File: config.mk
export PLATFORM = asap7
export DESIGN_NAME = mult_sequencer
export DESIGN_NICKNAME = d
export VERILOG_FILES = /design/src/rtl/mult_sequencer.sv
export SDC_FILE = /design/constraint.sdc
export NUM_CORES = 1
export LEC_CHECK = 0
export BUFFER_PORTS_ARGS = -buffer_cell BUFx2_ASAP7_75t_R
export CAP_MARGIN = 25
export CORE_MARGIN = 1.2
export CORE_UTILIZATION = 25
export CORNER = BC
export DETAILED_ROUTE_END_ITERATION = 10
export RECOVER_POWER = 100
export SKIP_LAST_GASP = 1
export SLEW_MARGIN = 20
export SYNTH_ARGS = -nofsm -noshare
export SYNTH_HDL_FRONTEND = slang
export SYNTH_SLANG_ARGS = --single-unit
File: constraint.sdc
# times in ps, capacitances in fF
create_clock -name clk -period 400 [get_ports clk]
set_input_delay 80 -clock clk [delete_from_list [all_inputs] [get_ports clk]]
set_output_delay 80 -clock clk [all_outputs]
set_load 0.5 [all_outputs]
File: src/rtl/mult_sequencer.sv
// Unsigned IN_W x IN_W shift-add multiplier with saturating OUT_W-bit result and overflow flag.
// One product per IN_W+2 cycles; start is sampled only in IDLE, so there is no queuing.
module mult_sequencer #(
  parameter int IN_W  = 8,
  parameter int OUT_W = 7
) (
  input  logic             clk,
  input  logic             rst,
  input  logic             start,
  input  logic             clr,
  input  logic [IN_W-1:0]  a,
  input  logic [IN_W-1:0]  b,
  output logic             busy,
  output logic             done,
  output logic [OUT_W-1:0] result,
  output logic             ovf
);

  localparam int CW = (IN_W > 1) ? $clog2(IN_W) : 1;

  localparam logic [1:0] IDLE = 2'd0;
  localparam logic [1:0] CALC = 2'd1;
  localparam logic [1:0] DONE = 2'd2;

  localparam logic [CW-1:0] LAST = CW'(IN_W - 1);

  logic [1:0]        state_q, state_d;
  logic [IN_W-1:0]   a_q, a_d;
  logic [IN_W-1:0]   b_q, b_d;
  logic [2*IN_W-1:0] acc_q, acc_d;
  logic [CW-1:0]     cnt_q, cnt_d;
  logic [OUT_W-1:0]  result_q, result_d;
  logic              ovf_q, ovf_d;

  logic [2*IN_W-1:0] sum;
  logic              sat;

  always_comb begin
    state_d  = state_q;
    a_d      = a_q;
    b_d      = b_q;
    acc_d    = acc_q;
    cnt_d    = cnt_q;
    result_d = result_q;
    ovf_d    = ovf_q;

    // Accumulator after the current step; on the last step this is the full product.
    sum = acc_q + (b_q[0] ? ({{IN_W{1'b0}}, a_q} << cnt_q) : '0);
    sat = |sum[2*IN_W-1:OUT_W];

    case (state_q)
      IDLE: begin
        if (start && !clr) begin
          a_d     = a;
          b_d     = b;
          acc_d   = '0;
          cnt_d   = '0;
          state_d = CALC;
        end
      end
      CALC: begin
        if (clr) begin
          state_d = IDLE;
        end else begin
          acc_d = sum;
          b_d   = b_q >> 1;
          cnt_d = cnt_q + 1'b1;
          if (cnt_q == LAST) begin
            ovf_d    = sat;
            result_d = sat ? '1 : sum[OUT_W-1:0];
            state_d  = DONE;
          end
        end
      end
      DONE:    state_d = IDLE;
      default: state_d = IDLE;
    endcase
  end

  always_ff @(posedge clk or posedge rst) begin
    if (rst) begin
      state_q  <= IDLE;
      a_q      <= '0;
      b_q      <= '0;
      acc_q    <= '0;
      cnt_q    <= '0;
      result_q <= '0;
      ovf_q    <= 1'b0;
    end else begin
      state_q  <= state_d;
      a_q      <= a_d;
      b_q      <= b_d;
      acc_q    <= acc_d;
      cnt_q    <= cnt_d;
      result_q <= result_d;
      ovf_q    <= ovf_d;
    end
  end

  assign busy   = (state_q != IDLE);
  assign done   = (state_q == DONE);
  assign result = result_q;
  assign ovf    = ovf_q;

endmodule
==> tab_implementation.tex, run 1 <==
\begin{tabular}{lr}
\hline
Metric & Value \\
\hline
\multicolumn{2}{l}{\textbf{Finish}} \\
\quad FILL cells & $\sim$900 \\
\quad Layout-stage area growth over the synthesis result & 12.6\% \\
\quad Diodes inserted & 0 \\
\quad Proportion of layout cells with a drive suffix above 1 & 36.5\% \\
\quad Final instance area & slightly below 60 sq um \\
\quad Nets@finish & 467 \\
\multicolumn{2}{l}{\textbf{STA}} \\
\quad Fin Clk Skew & $\sim$3.1 ps \\
\quad Max Slew Vio Count & 0 \\
\quad Clock period minus worst slack & approximately 370 ps \\
\quad Number of hold violations in the final report & 0 \\
\quad Max\_slew headroom & approximately 58\% \\
\quad Total Neg Setup Slack & 0 ps \\
\quad Final clock period utilization by the worst path & $\sim$93\% \\
\quad Setup repair after global routing missed its margin & false \\
\quad Post-Route Hold Slack & 38.6 ps \\
\quad Max Clock Freq & around 2.7 GHz \\
\quad Transition time at the pin with the least slew margin & 134 ps \\
\quad Setup-violating endpoint count in the final report & 0 \\
\multicolumn{2}{l}{\textbf{Synth}} \\
\quad Predominant post-synthesis flop cell & DFFASRHQNx1\_ASAP7\_75t\_R \\
\quad Synthesized flop and latch total & between 40 and 50 \\
\quad Cell taking the most area after synthesis & DFFASRHQNx1\_ASAP7\_75t\_R \\
\quad Ranking of synthesized cells by area & DFFASRHQNx1\_ASAP7\_75t\_R 32\%, XNOR2x2\_ASAP7\_75t\_R 5.1\%, NAND2x1\_ASAP7\_75t\_R 4.6\% \\
\quad Most frequent cell after synthesis & DFFASRHQNx1\_ASAP7\_75t\_R \\
\quad Synth Cell Area & approximately 53 sq um \\
\quad Area share of the largest cell type after synthesis & $\sim$32\% \\
\quad Number of distinct library cell variants in the gate-level netlist after synthesis & 44 \\
\quad Most frequent cells after synthesis & 45 x DFFASRHQNx1\_ASAP7\_75t\_R, 31 x INVx1\_ASAP7\_75t\_R, 28 x NAND2x1\_ASAP7\_75t\_R \\
\quad Fraction of the yosys area taken by sequential cells & 32.2\% \\
\quad Synthesized area per cell & $\sim$0.14 sq um \\
\quad Share of async-settable or async-resettable flops after synthesis & 100\% \\
\quad YS warnings & 1 \\
\quad Post-Syn Instances & 381 \\
\multicolumn{2}{l}{\textbf{Critical path}} \\
\quad Launching element type of the critical path & register \\
\quad Worst-path cell with the longest stage delay & DFFASRHQNx1\_ASAP7\_75t\_R \\
\quad Worst-path cell chain & BUFx3 -> AND2x2 -> AO21x1 -> OR3x1 -> AO21x1 -> AND2x2 -> OA211x2 -> OA211x2 -> AO221x1 -> XOR2x2 -> AND5x2 -> AOI22x1 \\
\quad Data arrival time of the critical path & slightly above 400 ps \\
\quad Largest fanout on the critical path & 13 \\
\quad Setup Crit Path Kind & reg -> reg \\
\quad Crit path required time & about 440 ps \\
\quad Endpoint class of the critical path & register \\
\quad Worst stage delay on the critical path & between 50 and 60 ps \\
\multicolumn{2}{l}{\textbf{Pwr}} \\
\quad Combinational cell fraction of total power & 61.6\% \\
\quad Fraction of power consumed by sequential logic & 27.0\% \\
\quad Leak Pwr & between 30 and 40 nW \\
\quad Psw & 0.410 mW \\
\quad Switching power share of the total & between 40 and 50\% \\
\quad Final Power & between 0.9 and 1 mW \\
\quad Clock Power Share & between 10\% and 20\% \\
\quad Power density over the cells & between 15000 and 20000 nW/um\^{}2 \\
\quad Maximum vdd ir drop & roughly 3300 uV \\
\quad Internal power & approximately 0.5 mW \\
\multicolumn{2}{l}{\textbf{Clock tree}} \\
\quad Clock tree from TritonCTS & done \\
\quad Hold-fix buffers at CTS & 0 \\
\quad Clock root buffer master & BUFx4\_ASAP7\_75t\_R \\
\quad Number of clock buffers inserted by TritonCTS & 5 \\
\quad Count of clock tree sinks & between 40 and 50 \\
\quad CTS HTree Levels & 2 \\
\quad Clock transition at path regs & around 21 ps \\
\quad CTS Buffer Depth & 2 \\
\quad Post-CTS Setup Bufs & 0 \\
\quad Clock insertion delay at the later pin of the skew report & $\sim$43 ps \\
\quad Quantity of gates resized following cts & 0 \\
\multicolumn{2}{l}{\textbf{Hold path}} \\
\quad Worst min-delay path category & reg -> reg \\
\multicolumn{2}{l}{\textbf{Place}} \\
\quad HPWL after detailed placement & approximately 860 um \\
\quad Port Buf Inserts & 29 \\
\quad Routability Congestion & between 0.5 and 0.6 \\
\quad Placed cell area & 58.8 sq um \\
\multicolumn{2}{l}{\textbf{Routing}} \\
\quad M2 wire length & about 480 um \\
\quad Number of vias after detailed routing & 3893 \\
\quad M3 wire length & slightly below 500 um \\
\quad DR DRC count & 0 \\
\quad Routed vias/inst & approximately 7.0 \\
\quad DRT antenna net count & 0 \\
\quad M4 layer wire length in the routed design & between 100 and 150 um \\
\quad Highest metal layer with signal wires & M5 \\
\quad Number of search-and-repair iterations in the first detailed-routing pass & 4 \\
\quad Routed length per placed instance & 1.97 um \\
\quad Drt first-iter violations & 71 \\
\quad DRT Wirelength & $\sim$1100 um \\
\multicolumn{2}{l}{\textbf{Floorplan}} \\
\quad Number of ports placed on the die boundary & 30 \\
\quad FP Rows & 53 \\
\quad Floorplan Core Area & a little over 200 sq um \\
\quad Horizontal die dimension & $\sim$17 um \\
\quad Die footprint & around 290 sq um \\
\quad Die Y-Extent & $\sim$17 um \\
\quad Starting density of the core & about a quarter \\
\multicolumn{2}{l}{\textbf{Global route}} \\
\quad Number of global-route vias before repair & 3421 \\
\quad Largest net degree at the start of global routing & 29 \\
\quad Global-route usage over all layers & under 10\% \\
\quad Wire length of the first global-routing pass & between 1500 and 2000 um \\
\quad Total overflow reported by the global router & 0 \\
\multicolumn{2}{l}{\textbf{Outcome}} \\
\quad Outcome & finished, final reports clean \\
\multicolumn{2}{l}{\textbf{Job}} \\
\quad Number of max-capacitance violations reported & 0 \\
\hline
\end{tabular}
## logic make-up (layout without fill, tap and decap cells)
group	after synthesis	in the layout	synth area share (%)
DFF	45	45	32.2
AOI/OAI and AO/OA	133	133	31.5
other	1	45	0.0826
buffers and inverters	56	78	6.69
adders and majority gates	4	4	0.991
xor gates and xnor gates	21	21	6.36
and+or+nand+nor	121	121	22.2
## placed cells by master (no fill, tap or decap), types with 11 or more instances in the layout
cell type	count
OA21x2_ASAP7_75t_R	22
DFFASRHQNx1_ASAP7_75t_R	45
NOR2x1_ASAP7_75t_R	11
OR3x1_ASAP7_75t_R	17
AOI21x1_ASAP7_75t_R	11
BUFx2_ASAP7_75t_R	31
INVx1_ASAP7_75t_R	31
OAI22x1_ASAP7_75t_R	14
TIEHIx1_ASAP7_75t_R	45
XNOR2x2_ASAP7_75t_R	17
AND2x2_ASAP7_75t_R	23
AO21x1_ASAP7_75t_R	21
NAND2x1_ASAP7_75t_R	28
OA211x2_ASAP7_75t_R	19
OR2x2_ASAP7_75t_R	13
## stage by stage
stage / setup slack [ps] / utilization (%) / std cells
after global placement: 34.4 / 28.4 / 546
after detailed placement: 32.4 / 28.4 / 546
final: 26.1 / 28.8 / 553
after CTS: 28.2 / 28.8 / 553
after global routing: 12.5 / 28.8 / 553
after floorplan: 59.7 / - / 425
## power by group through the flow
stage               sequential (mW)  combinational [mW]  clock, mW
finish                        0.248               0.566      0.104
global route                  0.251               0.590      0.110
CTS                           0.248               0.566      0.106
detailed placement            0.251               0.565          0
global placement              0.251               0.562          0
floorplan                     0.234               0.537          0
## final cells by class
class	instances	area, sq um	share of cell area [%]
clock buffer	6	0.744	1.25
clock inverter	1	0.0729	0.122
inverter	35	1.62	2.71
multi-input combinational	279	32.3	54.2
sequential	45	17.1	28.6
tap	106	3.09	5.18
tie	45	1.97	3.30
timing repair buffer	36	2.76	4.62
## flip-flops by register name, summed over array words and instances (netlist names)
register  flops
result        7
acc_q        16
cnt_q         3
state_q       2
ovf           1
b_q           8
a_q           8
## final timing paths
check	from	end	slack, ps	depth (start not counted)
worst max register to register	cnt_q[0]$_DFFE_PP0P_	result[2]$_DFFE_PP0P_	26	12
worst max-delay path	cnt_q[0]$_DFFE_PP0P_	result[2]$_DFFE_PP0P_	26	12
min in group asynchronous	rst	b_q[5]$_DFFE_PP0P_	66	2
max in group asynchronous	rst	acc_q[5]$_DFFE_PP0P_	246	3
worst min register to register	b_q[5]$_DFFE_PP0P_	b_q[5]$_DFFE_PP0P_	39	1
worst min-delay path	b_q[5]$_DFFE_PP0P_	b_q[5]$_DFFE_PP0P_	39	1
## routing by layer
layer	up-vias	global-route usage (%)
M1	1454	-
M2	2193	12.3
M3	233	8.34
M4	13	1.44
M5	0	0.597
M6	0	0
M7	-	0
## worst max-delay path, delay by kind of cell (launching register included)
family	cells	cell delay (ps)
buffers and inverters	1	27
xor gates and xnor gates	1	28
and+or+nand+nor	4	113
AOI/OAI and AO/OA	6	139
DFF	1	51
No activity file was read; power rests on OpenSTA's default activity.
==> run 2, diff against run 1 <==
Settings changed: CELL_PAD_IN_SITES_DETAIL_PLACEMENT set to 1, CELL_PAD_IN_SITES_GLOBAL_PLACEMENT set to 2, PLACE_DENSITY_LB_ADDON set to 0.1.
==> tab_implementation.tex, run 2 (synthesis gave the netlist of run 1 again) <==
\begin{tabular}{lr}
\hline
Metric & Value \\
\hline
\multicolumn{2}{l}{\textbf{Finish}} \\
\quad FILL cells & around 1100 \\
\quad Proportion of layout cells with a drive suffix above 1 & $\sim$37\% \\
\quad Layout-stage area growth over the synthesis result & 13.3\% \\
\quad Nets@finish & roughly 470 \\
\quad Final instance area & around 60 sq um \\
\quad Max reg flops & 16 \\
\quad Commonest cells after routing, fill and taps aside & 45 x DFFASRHQNx1\_ASAP7\_75t\_R, 45 x TIEHIx1\_ASAP7\_75t\_R, 32 x BUFx2\_ASAP7\_75t\_R \\
\quad Registers with the most flip-flops & acc\_q (16), a\_q (8), b\_q (8) \\
\quad Diodes inserted & 0 \\
\quad Register with the highest flop count & acc\_q \\
\quad Final cell utilization of the core & 29.0\% \\
\quad Final Instance Count excl. Fillers & $\sim$560 \\
\multicolumn{2}{l}{\textbf{STA}} \\
\quad Final clock period utilization by the worst path & a little over nine tenths \\
\quad Setup repair after global routing missed its margin & false \\
\quad Total Neg Setup Slack & 0 ps \\
\quad Setup-violating endpoint count in the final report & 0 \\
\quad Transition time at the pin with the least slew margin & 148 ps \\
\quad Max\_slew headroom & 53.8\% \\
\quad Max Slew Vio Count & 0 \\
\quad Fin Clk Skew & approximately 3.7 ps \\
\quad Number of hold violations in the final report & 0 \\
\quad Clock period minus worst slack & $\sim$390 ps \\
\quad Max Clock Freq & roughly 2.6 GHz \\
\multicolumn{2}{l}{\textbf{Global route}} \\
\quad Global-route usage over all layers & 5.71\% \\
\quad Largest net degree at the start of global routing & 24 \\
\quad Number of global-route vias before repair & 3625 \\
\quad Wire length of the first global-routing pass & 2030 um \\
\quad Total overflow reported by the global router & 0 \\
\multicolumn{2}{l}{\textbf{Hold path}} \\
\quad Worst min-delay path category & reg -> reg \\
\quad Min-Delay Path Depth & 1 \\
\quad Origin of the worst min-delay path & result[6]\$\_DFFE\_PP0P\_ \\
\quad Worst Hold Endpoint & result[6]\$\_DFFE\_PP0P\_ \\
\multicolumn{2}{l}{\textbf{Clock tree}} \\
\quad Clock root buffer master & BUFx4\_ASAP7\_75t\_R \\
\quad Hold-fix buffers at CTS & 0 \\
\quad CTS Buffer Depth & 2 \\
\quad Count of clock tree sinks & 45 \\
\quad Clock tree from TritonCTS & done \\
\quad Clock transition at path regs & roughly 21 ps \\
\quad Clock insertion delay at the later pin of the skew report & 45 ps \\
\quad CTS HTree Levels & 2 \\
\quad Number of clock buffers inserted by TritonCTS & 5 \\
\quad Quantity of gates resized following cts & 0 \\
\quad Post-CTS Setup Bufs & 0 \\
\multicolumn{2}{l}{\textbf{Critical path}} \\
\quad Endpoint class of the critical path & register \\
\quad Launching element type of the critical path & register \\
\quad Capturing point of the worst reg2reg path & result[0]\$\_DFFE\_PP0P\_ \\
\quad Largest fanout on the critical path & 17 \\
\quad Data arrival time of the critical path & 425 ps \\
\quad Reg2Reg Setup Slack & 14 ps \\
\quad Source of the worst register-to-register timing path & cnt\_q[0]\$\_DFFE\_PP0P\_ \\
\quad Crit path required time & 439 ps \\
\quad Beginning of the critical path & cnt\_q[0]\$\_DFFE\_PP0P\_ \\
\quad Setup Crit Path Kind & reg -> reg \\
\quad Depth of the most critical reg-to-reg path & 11 \\
\multicolumn{2}{l}{\textbf{Routing}} \\
\quad DRT Wirelength & 1320 um \\
\quad M2 wire length & $\sim$610 um \\
\quad M3 wire length & around 640 um \\
\quad Number of search-and-repair iterations in the first detailed-routing pass & 4 \\
\quad DRT antenna net count & 0 \\
\quad M4 layer wire length in the routed design & 50 um \\
\quad Number of vias after detailed routing & $\sim$3800 \\
\quad Routed length per placed instance & 2.36 um \\
\quad Routed vias/inst & $\sim$7 \\
\quad Drt first-iter violations & 79 \\
\quad DR DRC count & 0 \\
\multicolumn{2}{l}{\textbf{Floorplan}} \\
\quad FP Rows & 53 \\
\quad Horizontal die dimension & roughly 17 um \\
\quad Floorplan Core Area & 207 sq um \\
\quad Die Y-Extent & roughly 17 um \\
\quad Die footprint & approximately 290 sq um \\
\quad Starting density of the core & 25.6\% \\
\quad Number of ports placed on the die boundary & 30 \\
\multicolumn{2}{l}{\textbf{Place}} \\
\quad HPWL after detailed placement & between 1000 and 1500 um \\
\quad Cell total after placement & roughly 550 \\
\quad Placed cell area & approximately 59 sq um \\
\quad Routability Congestion & 0.567 \\
\quad Port Buf Inserts & 29 \\
\multicolumn{2}{l}{\textbf{Pwr}} \\
\quad Power density over the cells & 15500 nW/um\^{}2 \\
\quad Leak Pwr & roughly 33 nW \\
\quad Maximum vdd ir drop & around 2200 uV \\
\multicolumn{2}{l}{\textbf{Outcome}} \\
\quad Outcome & finished, final reports clean \\
\multicolumn{2}{l}{\textbf{Job}} \\
\quad Number of max-capacitance violations reported & 0 \\
\hline
\end{tabular}
[run 2: area by class of cell]
cell class	count	area, sq um	share of cell area [%]
inverters	35	1.62	2.70
tie cells	45	1.97	3.28
clock inverters	1	0.0875	0.146
flip-flops and latches	45	17.1	28.4
well taps	106	3.09	5.15
repair buffers	41	3.18	5.30
clock buffers	6	0.685	1.14
multi-input cells	279	32.3	53.8
[run 2: power breakdown]
group / switching (mW) / leakage, nW / internal, mW
clock network: 0.0610 / 0.598 / 0.0430
registers: 0.0612 / 5.21 / 0.192
logic: 0.300 / 27.0 / 0.274
total: 0.422 / 32.8 / 0.509
[run 2: routing by layer]
metal	GRT usage (%)	vias to the layer above	part of all wire (%)
M1	-	1464	-
M2	13.8	2215	46
M3	11.4	113	48
M4	1.30	19	3.8
M5	1.28	0	1.7
M6	0	0	0
M7	0	-	0
[run 2: worst max path at each step]
stage	end	slack (ps)	depth (start not counted)
floorplan	result[0]$_DFFE_PP0P_	60	11
global placement	result[0]$_DFFE_PP0P_	23	12
detailed placement	result[0]$_DFFE_PP0P_	21	11
CTS	result[0]$_DFFE_PP0P_	17	11
global route	result[0]$_DFFE_PP0P_	6	11
finish	result[0]$_DFFE_PP0P_	14	11
[run 2: worst max-delay path, cell delays in order, from the launching register on]
cell,delay [ps]
DFFASRHQNx1_ASAP7_75t_R,66
INVx2_ASAP7_75t_R,34
OA211x2_ASAP7_75t_R,47
OA211x2_ASAP7_75t_R,29
OR4x1_ASAP7_75t_R,28
OAI21x1_ASAP7_75t_R,12
AO32x1_ASAP7_75t_R,26
AO21x1_ASAP7_75t_R,21
XNOR2x2_ASAP7_75t_R,27
AND5x2_ASAP7_75t_R,30
AND5x2_ASAP7_75t_R,42
AOI22x1_ASAP7_75t_R,14
[run 2: through the flow]
stage,hold WS [ps],setup WS (ps),total power [mW]
after floorplan,37.2,59.7,0.771
after global placement,38.5,22.9,0.839
after detailed placement,38.8,20.7,0.837
after CTS,39.0,17.3,0.939
after global routing,39.7,5.96,0.973
final,38.7,14.2,0.932
==> run 3, diff against run 2 <==
Settings changed: ABC_AREA set to 1.
==> tab_implementation.tex, run 3 <==
\begin{tabular}{lr}
\hline
Metric & Value \\
\hline
\multicolumn{2}{l}{\textbf{Clock tree}} \\
\quad Clock tree from TritonCTS & done \\
\quad Number of clock buffers inserted by TritonCTS & 5 \\
\quad CTS Buffer Depth & 2 \\
\quad Count of clock tree sinks & between 40 and 50 \\
\quad Clock insertion delay at the later pin of the skew report & $\sim$48 ps \\
\quad CTS HTree Levels & 2 \\
\quad Clock transition at path regs & $\sim$22 ps \\
\quad Post-CTS Setup Bufs & 0 \\
\quad Hold-fix buffers at CTS & 0 \\
\quad Quantity of gates resized following cts & 0 \\
\quad Clock root buffer master & BUFx4\_ASAP7\_75t\_R \\
\multicolumn{2}{l}{\textbf{Synth}} \\
\quad XOR/XNOR Fraction of Synth Area & approximately 4.6\% \\
\quad Synthesized flop and latch total & 45 \\
\quad Post-Syn Instances & between 500 and 600 \\
\quad Share of async-settable or async-resettable flops after synthesis & between 90\% and 100\% \\
\quad Most frequent cell after synthesis & INVx1\_ASAP7\_75t\_R \\
\quad Synthesized area per cell & between 0.1 and 0.15 sq um \\
\quad Adder and majority cell fraction of the synthesized area & 0\% \\
\quad Most frequent cells after synthesis & 77 x INVx1\_ASAP7\_75t\_R, 64 x NOR2x1\_ASAP7\_75t\_R, 60 x AOI21x1\_ASAP7\_75t\_R \\
\quad Number of distinct library cell variants in the gate-level netlist after synthesis & 35 \\
\quad Predominant post-synthesis flop cell & DFFASRHQNx1\_ASAP7\_75t\_R \\
\quad Compound-Gate Fraction of Synth Area & between 20 and 30\% \\
\quad YS warnings & 1 \\
\quad Fraction of the yosys area taken by sequential cells & approximately 27\% \\
\quad Main combinational cell family by area after synthesis & simple AND/OR/NAND/NOR gates \\
\quad Ranking of synthesized cells by area & DFFASRHQNx1\_ASAP7\_75t\_R 27\%, AOI21x1\_ASAP7\_75t\_R 11\%, NOR2x1\_ASAP7\_75t\_R 9.0\% \\
\quad Cell taking the most area after synthesis & DFFASRHQNx1\_ASAP7\_75t\_R \\
\quad Fraction of the mapped netlist area in simple logic gates & between 20\% and 30\% \\
\quad Synth Cell Area & just over 60 sq um \\
\quad Area share of the largest cell type after synthesis & 27.4\% \\
\multicolumn{2}{l}{\textbf{Pwr}} \\
\quad Maximum vdd ir drop & 2680 uV \\
\quad Leak Pwr & roughly 36 nW \\
\quad Power density over the cells & 11600 nW/um\^{}2 \\
\multicolumn{2}{l}{\textbf{STA}} \\
\quad Max Slew Vio Count & 0 \\
\quad Transition time at the pin with the least slew margin & 153 ps \\
\quad Max Clock Freq & 2.67 GHz \\
\quad Max\_slew headroom & between 50 and 60\% \\
\quad Setup-violating endpoint count in the final report & 0 \\
\quad Final clock period utilization by the worst path & a little over nine tenths \\
\quad Fin Clk Skew & about 5 ps \\
\quad Number of hold violations in the final report & 0 \\
\quad Setup repair after global routing missed its margin & false \\
\quad Clock period minus worst slack & 375 ps \\
\quad Total Neg Setup Slack & 0 ps \\
\multicolumn{2}{l}{\textbf{Global route}} \\
\quad M4 layer usage reported by global route & between 1 and 1.5\% \\
\quad Number of global-route vias before repair & slightly above 4000 \\
\quad M3 demand-to-capacity share in global routing & between 10 and 15\% \\
\quad Wire length of the first global-routing pass & 2290 um \\
\quad Global routing M2 resource utilization & approximately 14\% \\
\quad Highest-utilization routing layer at the global route stage & M2 \\
\quad Largest net degree at the start of global routing & 24 \\
\quad Global-route usage over all layers & around 5.6\% \\
\quad Total overflow reported by the global router & 0 \\
\multicolumn{2}{l}{\textbf{Routing}} \\
\quad DR DRC count & 0 \\
\quad Number of vias after detailed routing & 4294 \\
\quad Drt first-iter violations & 64 \\
\quad DRT Wirelength & around 1500 um \\
\quad DRT antenna net count & 0 \\
\quad Routed vias/inst & 6.22 \\
\quad Routed length per placed instance & approximately 2.1 um \\
\quad Number of search-and-repair iterations in the first detailed-routing pass & 2 \\
\multicolumn{2}{l}{\textbf{Critical path}} \\
\quad Worst stage delay on the critical path & 63 ps \\
\quad Worst-path cell with the longest stage delay & DFFASRHQNx1\_ASAP7\_75t\_R \\
\quad Data arrival time of the critical path & roughly 410 ps \\
\quad Launching element type of the critical path & register \\
\quad Crit path required time & $\sim$430 ps \\
\quad Largest fanout on the critical path & 8 \\
\quad Top cell by count, worst path & AOI21x1\_ASAP7\_75t\_R \\
\quad Endpoint class of the critical path & register \\
\quad Worst-path cell chain & BUFx2 -> NOR2x1 -> OAI21x1 -> AOI21x1 -> NAND2x1 -> INVx1 -> AOI21x1 -> OAI21x1 -> AOI21x1 -> XOR2x2 -> NAND2x1 -> NOR2x1 -> NAND3x1 -> NOR3x2 -> AOI21x1 \\
\quad Setup Crit Path Kind & reg -> reg \\
\multicolumn{2}{l}{\textbf{Finish}} \\
\quad Layout-stage area growth over the synthesis result & 11.4\% \\
\quad Commonest non-fill, non-tap cell in the layout & INVx1\_ASAP7\_75t\_R \\
\quad Diodes inserted & 0 \\
\quad Nets@finish & roughly 600 \\
\quad Registers with the most flip-flops & acc\_q (16), a\_q (8), b\_q (8) \\
\quad Final instance area & about 69 sq um \\
\quad Commonest cells after routing, fill and taps aside & 78 x INVx1\_ASAP7\_75t\_R, 64 x NOR2x1\_ASAP7\_75t\_R, 60 x AOI21x1\_ASAP7\_75t\_R \\
\quad FILL cells & $\sim$1300 \\
\quad Register with the highest flop count & acc\_q \\
\quad Proportion of layout cells with a drive suffix above 1 & about a fifth \\
\quad Final Instance Count excl. Fillers & a little under 700 \\
\quad Max reg flops & 16 \\
\multicolumn{2}{l}{\textbf{Floorplan}} \\
\quad FP Rows & 57 \\
\quad Starting density of the core & between 20\% and 30\% \\
\quad Die footprint & 330 sq um \\
\quad Floorplan Core Area & around 240 sq um \\
\quad Number of ports placed on the die boundary & 30 \\
\quad Horizontal die dimension & between 15 and 20 um \\
\quad Die Y-Extent & 18.2 um \\
\multicolumn{2}{l}{\textbf{Place}} \\
\quad HPWL after detailed placement & approximately 1200 um \\
\quad Routability Congestion & approximately 0.54 \\
\quad Placed cell area & around 70 sq um \\
\quad Cell total after placement & between 600 and 700 \\
\quad Port Buf Inserts & 29 \\
\multicolumn{2}{l}{\textbf{Job}} \\
\quad Number of max-capacitance violations reported & 0 \\
\multicolumn{2}{l}{\textbf{Outcome}} \\
\quad Outcome & finished, final reports clean \\
\multicolumn{2}{l}{\textbf{Hold path}} \\
\quad Worst min-delay path category & reg -> reg \\
\hline
\end{tabular}
==> run 3: layer usage <==
metal	wire length, um	up-vias
M5	23	0
M6	0	0
M7	0	-
M4	54	17
M3	715	103
M2	663	2459
M1	-	1715
==> run 3: critical path: cells and delay by family, from the launching register on <==
kind,cells,cell delay (ps)
simple gates,6,109
buf+inv,2,53
xor+xnor,1,27
flops,1,63
compound gates,6,101
==> run 3: path summary, 6_finish.rpt <==
path                       slack (ps)                     to  cells past startpoint                  start
max                                25  result[1]$_DFFE_PP0P_                     15   cnt_q[0]$_DFFE_PP0P_
min                                40  acc_q[11]$_DFFE_PP0P_                      1  acc_q[11]$_DFFE_PP0P_
max reg2reg                        25  result[1]$_DFFE_PP0P_                     15   cnt_q[0]$_DFFE_PP0P_
min reg2reg                        40  acc_q[11]$_DFFE_PP0P_                      1  acc_q[11]$_DFFE_PP0P_
max in group asynchronous         240     a_q[7]$_DFFE_PP0P_                      3                    rst
min in group asynchronous          67  result[2]$_DFFE_PP0P_                      2                    rst
==> run 3: layout make-up <==
class / count / area (sq um) / share of cell area, %
multi-input combinational: 352 / 39.1 / 56.3
clock inverter: 2 / 0.190 / 0.273
timing repair buffer: 38 / 2.89 / 4.16
inverter: 88 / 4.11 / 5.93
tie: 45 / 1.97 / 2.84
sequential: 45 / 17.1 / 24.6
clock buffer: 6 / 0.744 / 1.07
tap: 114 / 3.32 / 4.79
==> run 3: where the power goes <==
part	internal, mW	switching [mW]
Sequential	0.175	0.0425
Combinational	0.167	0.307
Clock	0.0507	0.0655
==> run 3: per-stage QoR <==
| stage | setup WS, ps | total power [mW] | utilization, % | hold WS (ps) |
|---|---|---|---|---|
| after floorplan | 84.7 | 0.655 | - | 38.0 |
| after global placement | 38.1 | 0.701 | 28.4 | 40.0 |
| after detailed placement | 34.6 | 0.703 | 28.4 | 39.8 |
| after CTS | 32.3 | 0.821 | 28.8 | 40.0 |
| after global routing | 9.94 | 0.847 | 28.7 | 40.2 |
| final | 25.1 | 0.807 | 28.7 | 39.6 |
==> run 3: logic make-up (layout without fill, tap and decap cells) <==
family | count (synthesis) | after routing
other | 1 | 45
buffers and inverters | 106 | 134
xor gates and xnor gates | 18 | 18
DFF | 45 | 45
AOI/OAI and AO/OA | 160 | 160
and+or+nand+nor | 174 | 174
